### src/rtl/pc_sequencer_if.sv
// Instruction-memory fetch channel between the PC sequencer (master) and
// instruction memory (slave): request/address out, acknowledge/data back.
interface pc_sequencer_if;
  logic        req;
  logic [31:0] addr;
  logic        ack;
  logic [31:0] rdata;

  modport master (output req, output addr, input ack, input rdata);
  modport slave  (input req, input addr, output ack, output rdata);
endinterface

### src/rtl/pc_sequencer.sv
// Fetch/next-PC controller: owns the PC, fetches over a req/ack channel and
// commits the resolved next PC (sequential, branch, jump or register jump).
module pc_sequencer #(
  parameter logic [31:0] RESET_PC = 32'h0000_0000
) (
  input  logic                  clk,
  input  logic                  reset,
  pc_sequencer_if.master        imem,
  output logic [31:0]           instr_o,
  output logic                  instr_valid_o,
  output logic [31:0]           pc_o,
  output logic [31:0]           pc_plus4_o,
  input  logic                  ctrl_valid_i,
  input  logic                  stall_i,
  input  logic                  branch_taken_i,
  input  logic                  jump_i,
  input  logic                  jr_i,
  input  logic [15:0]           immediate_i,
  input  logic [25:0]           jump_index_i,
  input  logic [31:0]           jr_target_i,
  output logic [31:0]           retired_o,
  output logic                  align_err_o
);

  typedef enum logic [1:0] {IDLE, FETCH, EXEC, HALT} state_e;

  state_e      state_q, state_d;
  logic [31:0] pc_q, pc_d;
  logic [31:0] instr_q, instr_d;
  logic [31:0] retired_q, retired_d;
  logic        instr_valid_q, instr_valid_d;
  logic        align_err_q, align_err_d;

  logic [31:0] pc_plus4;
  logic [31:0] branch_target;
  logic [31:0] jump_target;
  logic [31:0] next_pc;
  logic        commit;
  logic        jr_misaligned;

  assign pc_plus4      = pc_q + 32'd4;
  assign branch_target = pc_plus4 + {{14{immediate_i[15]}}, immediate_i, 2'b00};
  assign jump_target   = {pc_plus4[31:28], jump_index_i, 2'b00};
  assign jr_misaligned = jr_i && (jr_target_i[1:0] != 2'b00);
  assign commit        = (state_q == EXEC) && ctrl_valid_i && !stall_i;

  // Register jump dominates, then absolute jump, then taken branch.
  always_comb begin
    next_pc = pc_plus4;
    if (jr_i) begin
      next_pc = jr_target_i;
    end else if (jump_i) begin
      next_pc = jump_target;
    end else if (branch_taken_i) begin
      next_pc = branch_target;
    end
  end

  always_comb begin
    state_d       = state_q;
    pc_d          = pc_q;
    instr_d       = instr_q;
    retired_d     = retired_q;
    instr_valid_d = 1'b0;
    align_err_d   = align_err_q;
    case (state_q)
      IDLE: state_d = FETCH;
      FETCH: begin
        if (imem.ack) begin
          instr_d       = imem.rdata;
          instr_valid_d = 1'b1;
          state_d       = EXEC;
        end
      end
      EXEC: begin
        if (commit) begin
          if (jr_misaligned) begin
            align_err_d = 1'b1;
            state_d     = HALT;
          end else begin
            pc_d      = next_pc;
            retired_d = retired_q + 32'd1;
            state_d   = FETCH;
          end
        end
      end
      HALT: state_d = HALT;
      default: state_d = IDLE;
    endcase
  end

  always_ff @(posedge clk) begin
    if (reset) begin
      state_q       <= IDLE;
      pc_q          <= RESET_PC;
      instr_q       <= 32'd0;
      instr_valid_q <= 1'b0;
      retired_q     <= 32'd0;
      align_err_q   <= 1'b0;
    end else begin
      state_q       <= state_d;
      pc_q          <= pc_d;
      instr_q       <= instr_d;
      instr_valid_q <= instr_valid_d;
      retired_q     <= retired_d;
      align_err_q   <= align_err_d;
    end
  end

  // Request is a pure function of state, so address stays stable until ack.
  assign imem.req      = (state_q == FETCH);
  assign imem.addr     = pc_q;
  assign instr_o       = instr_q;
  assign instr_valid_o = instr_valid_q;
  assign pc_o          = pc_q;
  assign pc_plus4_o    = pc_plus4;
  assign retired_o     = retired_q;
  assign align_err_o   = align_err_q;

endmodule
### src/flat_wrapper.sv
// flat-port wrapper written by rule: the top's interface ports become plain ports
module pc_sequencer_flat 
#(
  parameter logic [31:0] RESET_PC = 32'h0000_0000
)
  (clk, reset, instr_o, instr_valid_o, pc_o, pc_plus4_o, ctrl_valid_i, stall_i, branch_taken_i, jump_i, jr_i, immediate_i, jump_index_i, jr_target_i, retired_o, align_err_o, imem_req, imem_addr, imem_ack, imem_rdata);
  pc_sequencer_if imem_i ();
  input  logic clk;
  input  logic reset;
  output logic [31:0] instr_o;
  output logic instr_valid_o;
  output logic [31:0] pc_o;
  output logic [31:0] pc_plus4_o;
  input  logic ctrl_valid_i;
  input  logic stall_i;
  input  logic branch_taken_i;
  input  logic jump_i;
  input  logic jr_i;
  input  logic [15:0] immediate_i;
  input  logic [25:0] jump_index_i;
  input  logic [31:0] jr_target_i;
  output logic [31:0] retired_o;
  output logic align_err_o;
  output wire logic [$bits(imem_i.req)-1:0] imem_req;
  output wire logic [$bits(imem_i.addr)-1:0] imem_addr;
  input wire logic [$bits(imem_i.ack)-1:0] imem_ack;
  input wire logic [$bits(imem_i.rdata)-1:0] imem_rdata;
  assign imem_req = imem_i.req;
  assign imem_addr = imem_i.addr;
  assign imem_i.ack = imem_ack;
  assign imem_i.rdata = imem_rdata;
  pc_sequencer #(.RESET_PC(RESET_PC)) u_core (.clk(clk), .reset(reset), .imem(imem_i), .instr_o(instr_o), .instr_valid_o(instr_valid_o), .pc_o(pc_o), .pc_plus4_o(pc_plus4_o), .ctrl_valid_i(ctrl_valid_i), .stall_i(stall_i), .branch_taken_i(branch_taken_i), .jump_i(jump_i), .jr_i(jr_i), .immediate_i(immediate_i), .jump_index_i(jump_index_i), .jr_target_i(jr_target_i), .retired_o(retired_o), .align_err_o(align_err_o));
endmodule
### config.mk
export PLATFORM = asap7
export DESIGN_NAME = pc_sequencer_flat
export DESIGN_NICKNAME = d
export VERILOG_FILES = /design/src/rtl/pc_sequencer_if.sv /design/src/rtl/pc_sequencer.sv /design/src/flat_wrapper.sv
export SDC_FILE = /design/constraint.sdc
export NUM_CORES = 1
export LEC_CHECK = 0
export BUFFER_PORTS_ARGS = -buffer_cell BUFx2_ASAP7_75t_R
export CORE_UTILIZATION = 35
export CORNER = TC
export DETAILED_ROUTE_END_ITERATION = 8
export GPL_TIMING_DRIVEN = 0
export PLACE_DENSITY = 0.56
export SETUP_SLACK_MARGIN = 2.0
export SLEW_MARGIN = 10
export SYNTH_ARGS = -nofsm -noshare
export SYNTH_HDL_FRONTEND = slang
export SYNTH_SLANG_ARGS = --single-unit
export TNS_END_PERCENT = 100
### constraint.sdc
# times in ps, capacitances in fF
create_clock -name clk -period 1860 [get_ports clk]
set_input_delay 0 -clock clk [delete_from_list [all_inputs] [get_ports clk]]
set_output_delay 0 -clock clk [all_outputs]
set_load 5 [all_outputs]
==> results of run 1 <==
repair_timing:
| item | CTS | global route |
|---|---|---|
| hold buffers | 222 | 1 |
| setup endpoints to repair | 0 | 0 |
| endpoints found under the hold margin | 66 | 1 |
per-layer routing:
metal | track usage | share of wire | vias to the layer above
M1 | - | - | 4429
M2 | 0.245 | 0.37 | 6139
M3 | 0.227 | 0.48 | 739
M4 | 0.0357 | 0.11 | 155
M5 | 0.0279 | 0.041 | 2
M6 | 0 | 0 | 2
M7 | 0 | 0.00052 | -
cell usage in the layout, fill, tap and decap left out, types with 8 or more instances in the layout:
master    instances
INVx1           143
AOI21x1          18
NOR2x1           35
AND3x1           33
XNOR2x2          77
OA21x2           42
AO221x1          13
AND2x2           46
OR2x2            21
AO32x1            8
DFFHQNx1        100
OAI21x1          29
MAJx2            12
OA211x2          25
AO22x1           37
BUFx2           588
NAND2x1          44
OR3x1            53
OR4x1            28
AO21x1           68
OR5x1            16
BUFx4             9
state kept, by name (all words and copies together) (netlist names):
| register | cells |
|---|---|
| u_core.retired_o | 32 |
| u_core.instr_valid_o | 1 |
| u_core.imem.addr | 32 |
| u_core.state_q | 2 |
| u_core.align_err_o | 1 |
| u_core.instr_o | 32 |
power by group through the flow:
stage          sequential [W]  combinational (W)  clock [W]
2_1_floorplan       0.0000689          0.0000251          0
3_3_place_gp        0.0000690          0.0000355          0
3_5_place_dp        0.0000690          0.0000356          0
4_1_cts             0.0000661          0.0000430  0.0000447
5_1_grt             0.0000662          0.0000451  0.0000466
6_report            0.0000661          0.0000434  0.0000440
final timing paths:
kind	endpoint	slack (ps)
min	u_core.imem.addr[20]	2
max	u_core.retired_o[31]	1212
max reg2reg	u_core.retired_o[31]	1212
min reg2reg	u_core.imem.addr[1]	54
stage by stage:
stage	instances	area [um2]	total power (W)	setup slack (ps)	hold WS (ps)
detailed placement	1409	141	0.000105	1215	25.9
finish	1648	160	0.000153	1212	2.21
global placement	1409	141	0.000105	1217	25.8
global route	1648	160	0.000158	1199	0.202
CTS	1647	160	0.000154	1216	0.313
floorplan	1001	117	0.0000940	1247	9.13
worst reg2reg max path, stage delays in order (launching register included):
cell and delay (ps):
DFFHQNx1 68, INVx1 19, OR5x1 42, BUFx3 30, OR5x1 59, OR5x1 59, OR5x1 60, OR5x1 62
OR5x1 64, OR3x1 49, OR5x1 63, OR2x2 33, XNOR2x1 13, AND2x2 21
cells by family after synthesis:
family / Yosys count
fa+ha+maj: 14
simple gates: 300
compound gates: 267
xor+xnor: 85
flops: 100
buf+inv: 235
cell type report:
cell class | instances | area, um2 | share of cell area
Clock inverter | 6 | 1.50 | 0.00938
Sequential cell | 100 | 29.2 | 0.182
Timing Repair Buffer | 497 | 36.2 | 0.226
Inverter | 143 | 6.25 | 0.0391
Tap cell | 134 | 3.91 | 0.0244
Multi-Input combinational cell | 666 | 74.9 | 0.468
Buffer | 92 | 6.72 | 0.0420
Clock buffer | 10 | 1.36 | 0.00847
==> impl_metrics.toml, run 1 <==
[timing]
setup_viol = 0
tightest_slew_ps = 88.0
hold_viol = 0
fin_tns_setup_ps = 0
slew_headroom = 0.725
final_max_slew_viol_count = 0
period_minus_slack_ps = 648
fin_crit_sh = 0.348
clock_skew_ps = 6.46
rsz0062_at_grt = "false"
fmaxAchievable_ghz = 1.54

[setup_path]
crit-reg2reg-launch = "u_core.state_q[0]"
cp_max_fo = 10
cp-startpoint = "u_core.state_q[0]"
path_cells = "INVx1, OR5x1, BUFx3, OR5x1, OR5x1, OR5x1, OR5x1, OR5x1, OR3x1, OR5x1, OR2x2, XNOR2x1, AND2x2"
cp.buffers_inverters = 2
crit_slowest_cell = "DFFHQNx1"
crit_type = "reg -> reg"
rr_worst_depth = 13
slowest_delay_ps = 68
startpoint_type = "register"
arrival_ps = 710
critPathRequiredTime_ps = 1922
path_depth = 13
cp_top_family = "simple AND/OR/NAND/NOR gates"
cp_common_cell = "OR5x1"
end_kind = "register"

[cells_and_area]
diodes = 0
drive_gt1_frac = 0.560
area_growth_pct = 36.7
post-route-util = 0.485
n_fill_cell = 1895
fin_nets = 1625

[synth]
yosys-top-cells-count = "INVx1 (143), DFFHQNx1 (100), BUFx2 (91), XNOR2x2 (77), AO21x1 (68)"
synth-simple-area-share = 0.241
synth_xor_area_frac = 0.117
synthFlopType = "DFFHQNx1"
synth_compound_area_frac = 0.265
synth_top_area_frac = 0.249
synth.most_common_cell = "INVx1"
synth_nets = 1117
yosys.cell_types.count = 38
synth-seq-cells = 100
synth_comb_area_leader = "compound AO/OA/AOI/OAI gates"
seq_area_frac_synth = 0.249
syn_area_um2 = 117
synth_area_per_cell_um2 = 0.117
synth_cells = 1001
yosysWarnings = 1
synthAdderAreaFrac = 0.0169
synth_area_leaders = "DFFHQNx1 (25%), XNOR2x2 (11%), BUFx2 (5.7%)"
yosysTopAreaCell = "DFFHQNx1"
synthArstFlopShare = 0

[placed_design]
io_buffers = 274
place_hpwl_um = 2890
gp_congestion = 0.559

[floorplanning]
die_area_um2 = 412
die_w_um = 20.3
initial_core_util = 0.355
num_rows = 67
core_area_um2 = 330
die_h_um = 20.3
boundaryPins = 277

[global_routing]
first_global_vias = 10600
grt_pass1_wl_um = 5730
grt-ovfl-total = 0
grt_start_max_net_pins = 20
grt_use_total = 0.110

[power]
powerDensity_nw_per_um2 = 959
p_sw_w = 0.0000495
switching_share = 0.322
p_leak_nw = 160
seq_power_share = 0.431
peakVddDrop_mv = 0.637
clkPwrFrac = 0.287
comb_power_share = 0.283
p_int_w = 0.000104

[clock_tree]
cts-root-buf = "BUFx4"
clk_pin_slew_ps = 35
clock-sinks = 100
cts_setup_buffers = 0
clockBufferDepth = 2
cts_tree = "done"
cts.htree.levels = 3
postCtsResizedCells = 0
cts_buffers = 9
clk_latency_ps = 71

[route]
vias = 11500
routed_wl_um = 3870
drc = 0
m4RoutedLength_um = 423
wl_m2_um = 1440
route.m3.wl_um = 1840
ant_nets = 0
drt-initial-drc-count = 213
vias_per_cell = 6.96
dr.pass1.iters = 4
routedWlPerCell_um = 2.35

[worst_hold_path]
worstHoldPathCells = 5
hp-start = "reset"
hold_class = "in -> reg"

[outcome]
status = "finished, final reports clean"

[run]
drv_cap = 0
Note: power is estimated with default switching activity, not from simulation.
==> run 2, diff against run 1 <==
--- a/config.mk
+++ b/config.mk
@@ -10,7 +10,7 @@
 export CORNER = TC
 export DETAILED_ROUTE_END_ITERATION = 8
 export GPL_TIMING_DRIVEN = 0
-export PLACE_DENSITY = 0.56
+export PLACE_DENSITY = 0.58
 export SETUP_SLACK_MARGIN = 2.0
 export SLEW_MARGIN = 10
 export SYNTH_ARGS = -nofsm -noshare
==> constraint.sdc (replaced) <==
# times in ps, capacitances in fF
create_clock -name clk -period 540 [get_ports clk]
set_input_delay 0 -clock clk [delete_from_list [all_inputs] [get_ports clk]]
set_output_delay 0 -clock clk [all_outputs]
set_load 5 [all_outputs]
==> run 2 against run 1 <==
The flow now finishes with violations (negative setup slack). Cell count grew 5.8%. Sequential cell count is the same. Hold slack gained 0.45 ps. Clock skew increased by 0.42 ps. Design area rose by 6.8%. Power grew to 3.4 times the previous value. Combinational power rose to 3.6 times the previous value. Critical endpoint unchanged. Largest cell class unchanged.
==> impl_metrics.toml, run 2 (synthesis gave the netlist of run 1 again) <==
[floorplanning]
boundaryPins = 277
die_h_um = 20.3
num_rows = 67
die_w_um = 20.3
initial_core_util = 0.355
die_area_um2 = 412
core_area_um2 = 330

[cells_and_area]
layout_common_cells = "BUFx2 (575), INVx1 (140), BUFx3 (97)"
diodes = 0
instances_no_fill = 1744
fin_nets = 1721
n_fill_cell = 1817
final_common_cell = "BUFx2"
area_growth_pct = 46.1
drive_gt1_frac = 0.599

[clock_tree]
cts.htree.levels = 3
clockBufferDepth = 2
cts_buffers = 9
cts-root-buf = "BUFx4"
clock-sinks = 100
cts_tree = "done"
clk_pin_slew_ps = 37
clk_latency_ps = 72

[setup_path]
cp_max_fo = 4
end_kind = "register"
cp.buffers_inverters = 1
arrival_ps = 610
critPathRequiredTime_ps = 599
path_cells = "INVx1, OR5x1, OR5x1, OR5x1, OR5x1, OR5x1, OR5x1, OR3x2, OR5x1, OR2x2, XNOR2x1, AND2x2"
crit_slowest_cell = "DFFHQNx1"
slowest_delay_ps = 66
cp_top_family = "simple AND/OR/NAND/NOR gates"
startpoint_type = "register"
cp_common_cell = "OR5x1"
crit_type = "reg -> reg"

[route]
dr.pass1.iters = 4
vias = 12000
vias_per_cell = 6.87
ant_nets = 0
routed_wl_um = 4010
routedWlPerCell_um = 2.30
drc = 0
drt-initial-drc-count = 200

[timing]
period_minus_slack_ps = 551
rsz0062_at_grt = "true"
final_max_slew_viol_count = 0
fin_tns_setup_ps = -43.0
hold_viol = 0
fin_crit_sh = 1.02
tightest_slew_ps = 85.5
setup_ws_ps = -10.6
setup_viol = 6
slew_headroom = 0.733
fmaxAchievable_ghz = 1.82
clock_skew_ps = 6.87

[global_routing]
grt_use_total = 0.114
grt_start_max_net_pins = 20
grt-ovfl-total = 0
grt_pass1_wl_um = 5880
first_global_vias = 11000

[placed_design]
io_buffers = 274
gp_congestion = 0.564
place_hpwl_um = 2870
pre_cts_ws_ps = -76.3
placed_cells = 1409

[power]
peakVddDrop_mv = 1.43
p_leak_nw = 184
powerDensity_nw_per_um2 = 3050

[outcome]
failed_checks = "negative setup slack"
status = "finished, violations left"

[worst_hold_path]
hold_class = "in -> reg"

[run]
drv_cap = 0
run 2: worst paths after layout:
kind | from | to | slack (ps) | cells past startpoint
max | u_core.state_q[0] | u_core.retired_o[31] | -11 | 12
min | jump_index_i[15] | u_core.imem.addr[17] | 3 | 6
max reg2reg | u_core.state_q[0] | u_core.retired_o[31] | -11 | 12
min reg2reg | u_core.imem.addr[0] | u_core.imem.addr[0] | 54 | 1
run 2: timing repair:
item,in CTS,in global routing
setup buffers,66,39
gates resized for setup,38,15
setup endpoints to repair,22,24
endpoints found under the hold margin,66,3
pin swaps,74,59
hold buffers,220,3
run 2: through the flow:
| stage | total power (W) | instance area [um2] | hold slack [ps] | util |
|---|---|---|---|---|
| 2_1_floorplan | 0.000324 | 117 | 9.13 | - |
| 3_3_place_gp | 0.000360 | 141 | 25.7 | 0.428 |
| 3_5_place_dp | 0.000360 | 141 | 26.0 | 0.428 |
| 4_1_cts | 0.000518 | 167 | 0.319 | 0.506 |
| 5_1_grt | 0.000535 | 171 | 0.133 | 0.518 |
| 6_report | 0.000521 | 171 | 2.65 | 0.518 |
run 2: worst min-delay path, stage by stage:
cell	delay [ps]
BUFx2	15
BUFx2	17
BUFx2	18
AOI21x1	12
AO21x1	22
OAI21x1	9
run 2: power breakdown:
| part | leakage (nW) | switching [W] | internal [W] |
|---|---|---|---|
| Combinational | 160 | 0.0000765 | 0.0000812 |
| Clock | 2.15 | 0.0000932 | 0.0000429 |
| Sequential | 22.2 | 0.00000229 | 0.000225 |
run 2: layer usage:
| layer | vias up | track usage | wire length [um] |
|---|---|---|---|
| M6 | 0 | 0 | 0 |
| M4 | 141 | 0.0299 | 420 |
| M2 | 6439 | 0.253 | 1480 |
| M5 | 0 | 0.0273 | 144 |
| M3 | 778 | 0.239 | 1960 |
| M7 | - | 0 | 0 |
| M1 | 4622 | - | - |
run 2: layout make-up:
class / count / area [um2] / area share
multi-input combinational: 666 / 76.0 / 0.445
timing repair buffer: 600 / 46.1 / 0.269
sequential: 100 / 29.2 / 0.171
buffer: 85 / 6.69 / 0.0391
inverter: 143 / 6.30 / 0.0368
tap: 134 / 3.91 / 0.0228
clock inverter: 6 / 1.74 / 0.0101
clock buffer: 10 / 1.04 / 0.00605
==> run 3, diff against run 2 <==
--- a/config.mk
+++ b/config.mk
@@ -5,15 +5,15 @@
 export SDC_FILE = /design/constraint.sdc
 export NUM_CORES = 1
 export LEC_CHECK = 0
+export ABC_AREA = 1
 export BUFFER_PORTS_ARGS = -buffer_cell BUFx2_ASAP7_75t_R
 export CORE_UTILIZATION = 35
 export CORNER = TC
 export DETAILED_ROUTE_END_ITERATION = 8
 export GPL_TIMING_DRIVEN = 0
-export PLACE_DENSITY = 0.58
+export PLACE_DENSITY = 0.57
 export SETUP_SLACK_MARGIN = 2.0
 export SLEW_MARGIN = 10
 export SYNTH_ARGS = -nofsm -noshare
 export SYNTH_HDL_FRONTEND = slang
 export SYNTH_SLANG_ARGS = --single-unit
-export TNS_END_PERCENT = 100
==> run 3 against run 2 <==
The run now ends clean. Sequential power is essentially flat. First-iteration DRC count fell by 25%. Power decreased by 2.9%. Highest routed layer is now M7.
==> impl_metrics.toml, run 3 <==
[timing]
tightest_slew_ps = 99.3
period_minus_slack_ps = 517
clock_skew_ps = 5.04
fin_crit_sh = 0.957
fin_tns_setup_ps = 0
setup_viol = 0
fmaxAchievable_ghz = 1.93
hold_viol = 0
rsz0062_at_grt = "false"
final_max_slew_viol_count = 0
slew_headroom = 0.690

[clock_tree]
clock-sinks = 100
cts-root-buf = "BUFx4"
clk_latency_ps = 70
cts_tree = "done"
clockBufferDepth = 2
cts_buffers = 9
cts.htree.levels = 3
clk_pin_slew_ps = 32

[placed_design]
placed_cells = 1600
io_buffers = 271
place_hpwl_um = 3310
gp_congestion = 0.575

[floorplanning]
die_h_um = 21.3
die_area_um2 = 454
initial_core_util = 0.353
boundaryPins = 277
num_rows = 71
die_w_um = 21.3
core_area_um2 = 370

[synth]
yosys-top-cells-count = "INVx1 (211), NAND2x1 (133), NOR2x1 (114), AOI21x1 (100), DFFHQNx1 (100)"
synth_top_area_frac = 0.223
synth_area_per_cell_um2 = 0.110
seq_area_frac_synth = 0.223
synthFlopType = "DFFHQNx1"
syn_area_um2 = 130
synth_nets = 1303
synth_area_leaders = "DFFHQNx1 (22%), AOI21x1 (8.9%), NAND2x1 (8.9%)"
synthArstFlopShare = 0
yosys.cell_types.count = 39
synth_cells = 1187
synth-seq-cells = 100
synth.most_common_cell = "INVx1"
yosysWarnings = 1
yosysTopAreaCell = "DFFHQNx1"

[cells_and_area]
layout_common_cells = "BUFx2 (612), INVx1 (211), NAND2x1 (132)"
final_common_cell = "BUFx2"
drive_gt1_frac = 0.473
area_growth_pct = 35.2
instances_no_fill = 1886
fin_nets = 1855
diodes = 0
seq_area_um2 = 29.2
post-route-util = 0.478
multi_input_area_um2 = 85.9
n_fill_cell = 2083

[route]
vias = 12300
vias_per_cell = 6.54
ant_nets = 0
routedWlPerCell_um = 2.22
routed_wl_um = 4180
dr.pass1.iters = 4
drc = 0
drt-initial-drc-count = 150

[global_routing]
first_global_vias = 11900
grt_start_max_net_pins = 18
grt_pass1_wl_um = 6260
grt_use_total = 0.110
grt-ovfl-total = 0

[power]
p_int_w = 0.000340
clkPwrFrac = 0.265
powerDensity_nw_per_um2 = 2870
p_leak_nw = 173
switching_share = 0.328
p_total_w = 0.000506
comb_power_share = 0.285
p_sw_w = 0.000166
peakVddDrop_mv = 1.12
seq_power_share = 0.450

[outcome]
status = "finished, final reports clean"

[setup_path]
cp_common_cell = "AOI21x1"
path_depth = 19
rr_worst_depth = 19
cp_max_fo = 8
cp.buffers_inverters = 4
path_cells = "BUFx6f, NOR2x2, NAND2x2, NOR3x2, NAND2x2, NAND2x1, AOI21x1, NOR2x1, INVx1, NOR2x1, NAND2x1, INVx1, AND2x2, AO21x1, XOR2x2, AOI21x1, OAI21x1, BUFx2, AOI21x1"
critPathRequiredTime_ps = 595
crit_type = "reg -> reg"
crit_slowest_cell = "DFFHQNx1"
end_kind = "register"
startpoint_type = "register"
cp_top_family = "simple AND/OR/NAND/NOR gates"
slowest_delay_ps = 63
arrival_ps = 572

[run]
drv_cap = 0

[worst_hold_path]
worstHoldPathCells = 6
hold_class = "in -> reg"
run 3: what timing repair did:
action,in CTS,in global routing
setup buffers,0,7
setup endpoints to repair,0,13
endpoints found under the hold margin,75,0
gates resized for setup,0,1
hold buffers,263,0
run 3: path summary, 6_finish.rpt:
check        slack, ps                  from                    to
max reg2reg         23   u_core.imem.addr[2]  u_core.imem.addr[22]
max                 23   u_core.imem.addr[2]  u_core.imem.addr[22]
min                  3       jr_target_i[26]  u_core.imem.addr[26]
min reg2reg         61  u_core.retired_o[15]  u_core.retired_o[15]
run 3: logic make-up after synthesis:
| family | Yosys count | synth area share |
|---|---|---|
| AND/OR/NAND/NOR | 389 | 0.290 |
| XOR/XNOR | 54 | 0.0670 |
| flip-flops | 100 | 0.223 |
| buffers and inverters | 296 | 0.118 |
| AO/OA/AOI/OAI | 342 | 0.294 |
| adder cells (fa/ha/maj) | 6 | 0.00715 |
run 3: worst reg2reg max path: cells and delay by family, from the launching register on:
family,cells,stage delay (ps)
and+or+nand+nor,9,246
xor gates and xnor gates,1,28
AOI/OAI and AO/OA,5,89
buffers and inverters,4,78
DFF,1,63
run 3: final cells by class:
class                      instances  share of cell area
multi-input combinational        791               0.487
buffer                            80              0.0336
clock buffer                      12             0.00744
tap                              142              0.0235
clock inverter                     4             0.00496
timing repair buffer             541               0.224
sequential                       100               0.165
inverter                         216              0.0539
run 3: routing by layer:
metal | global-route usage | vias to the layer above | routed length (um)
M7 | 0.00148 | - | 6
M6 | 0 | 2 | 0
M5 | 0.0355 | 4 | 201
M4 | 0.0228 | 211 | 326
M3 | 0.233 | 692 | 2070
M2 | 0.240 | 6556 | 1570
M1 | - | 4870 | -
run 3: power groups by stage:
stage	combinational (W)	sequential [W]	clock (W)
final	0.000144	0.000228	0.000134
after floorplan	0.0000814	0.000237	0
after CTS	0.000143	0.000228	0.000134
after detailed placement	0.000116	0.000237	0
after global routing	0.000151	0.000228	0.000141
after global placement	0.000115	0.000237	0
run 3: stage by stage:
| stage | setup WS (ps) | hold slack, ps | cell area, um2 |
|---|---|---|---|
| 2_1_floorplan | 52.2 | 7.09 | 130 |
| 3_3_place_gp | 33.4 | 23.7 | 154 |
| 3_5_place_dp | 33.9 | 23.9 | 154 |
| 4_1_cts | 11.7 | 0.235 | 176 |
| 5_1_grt | 3.22 | 2.16 | 176 |
| 6_report | 23.1 | 2.60 | 176 |
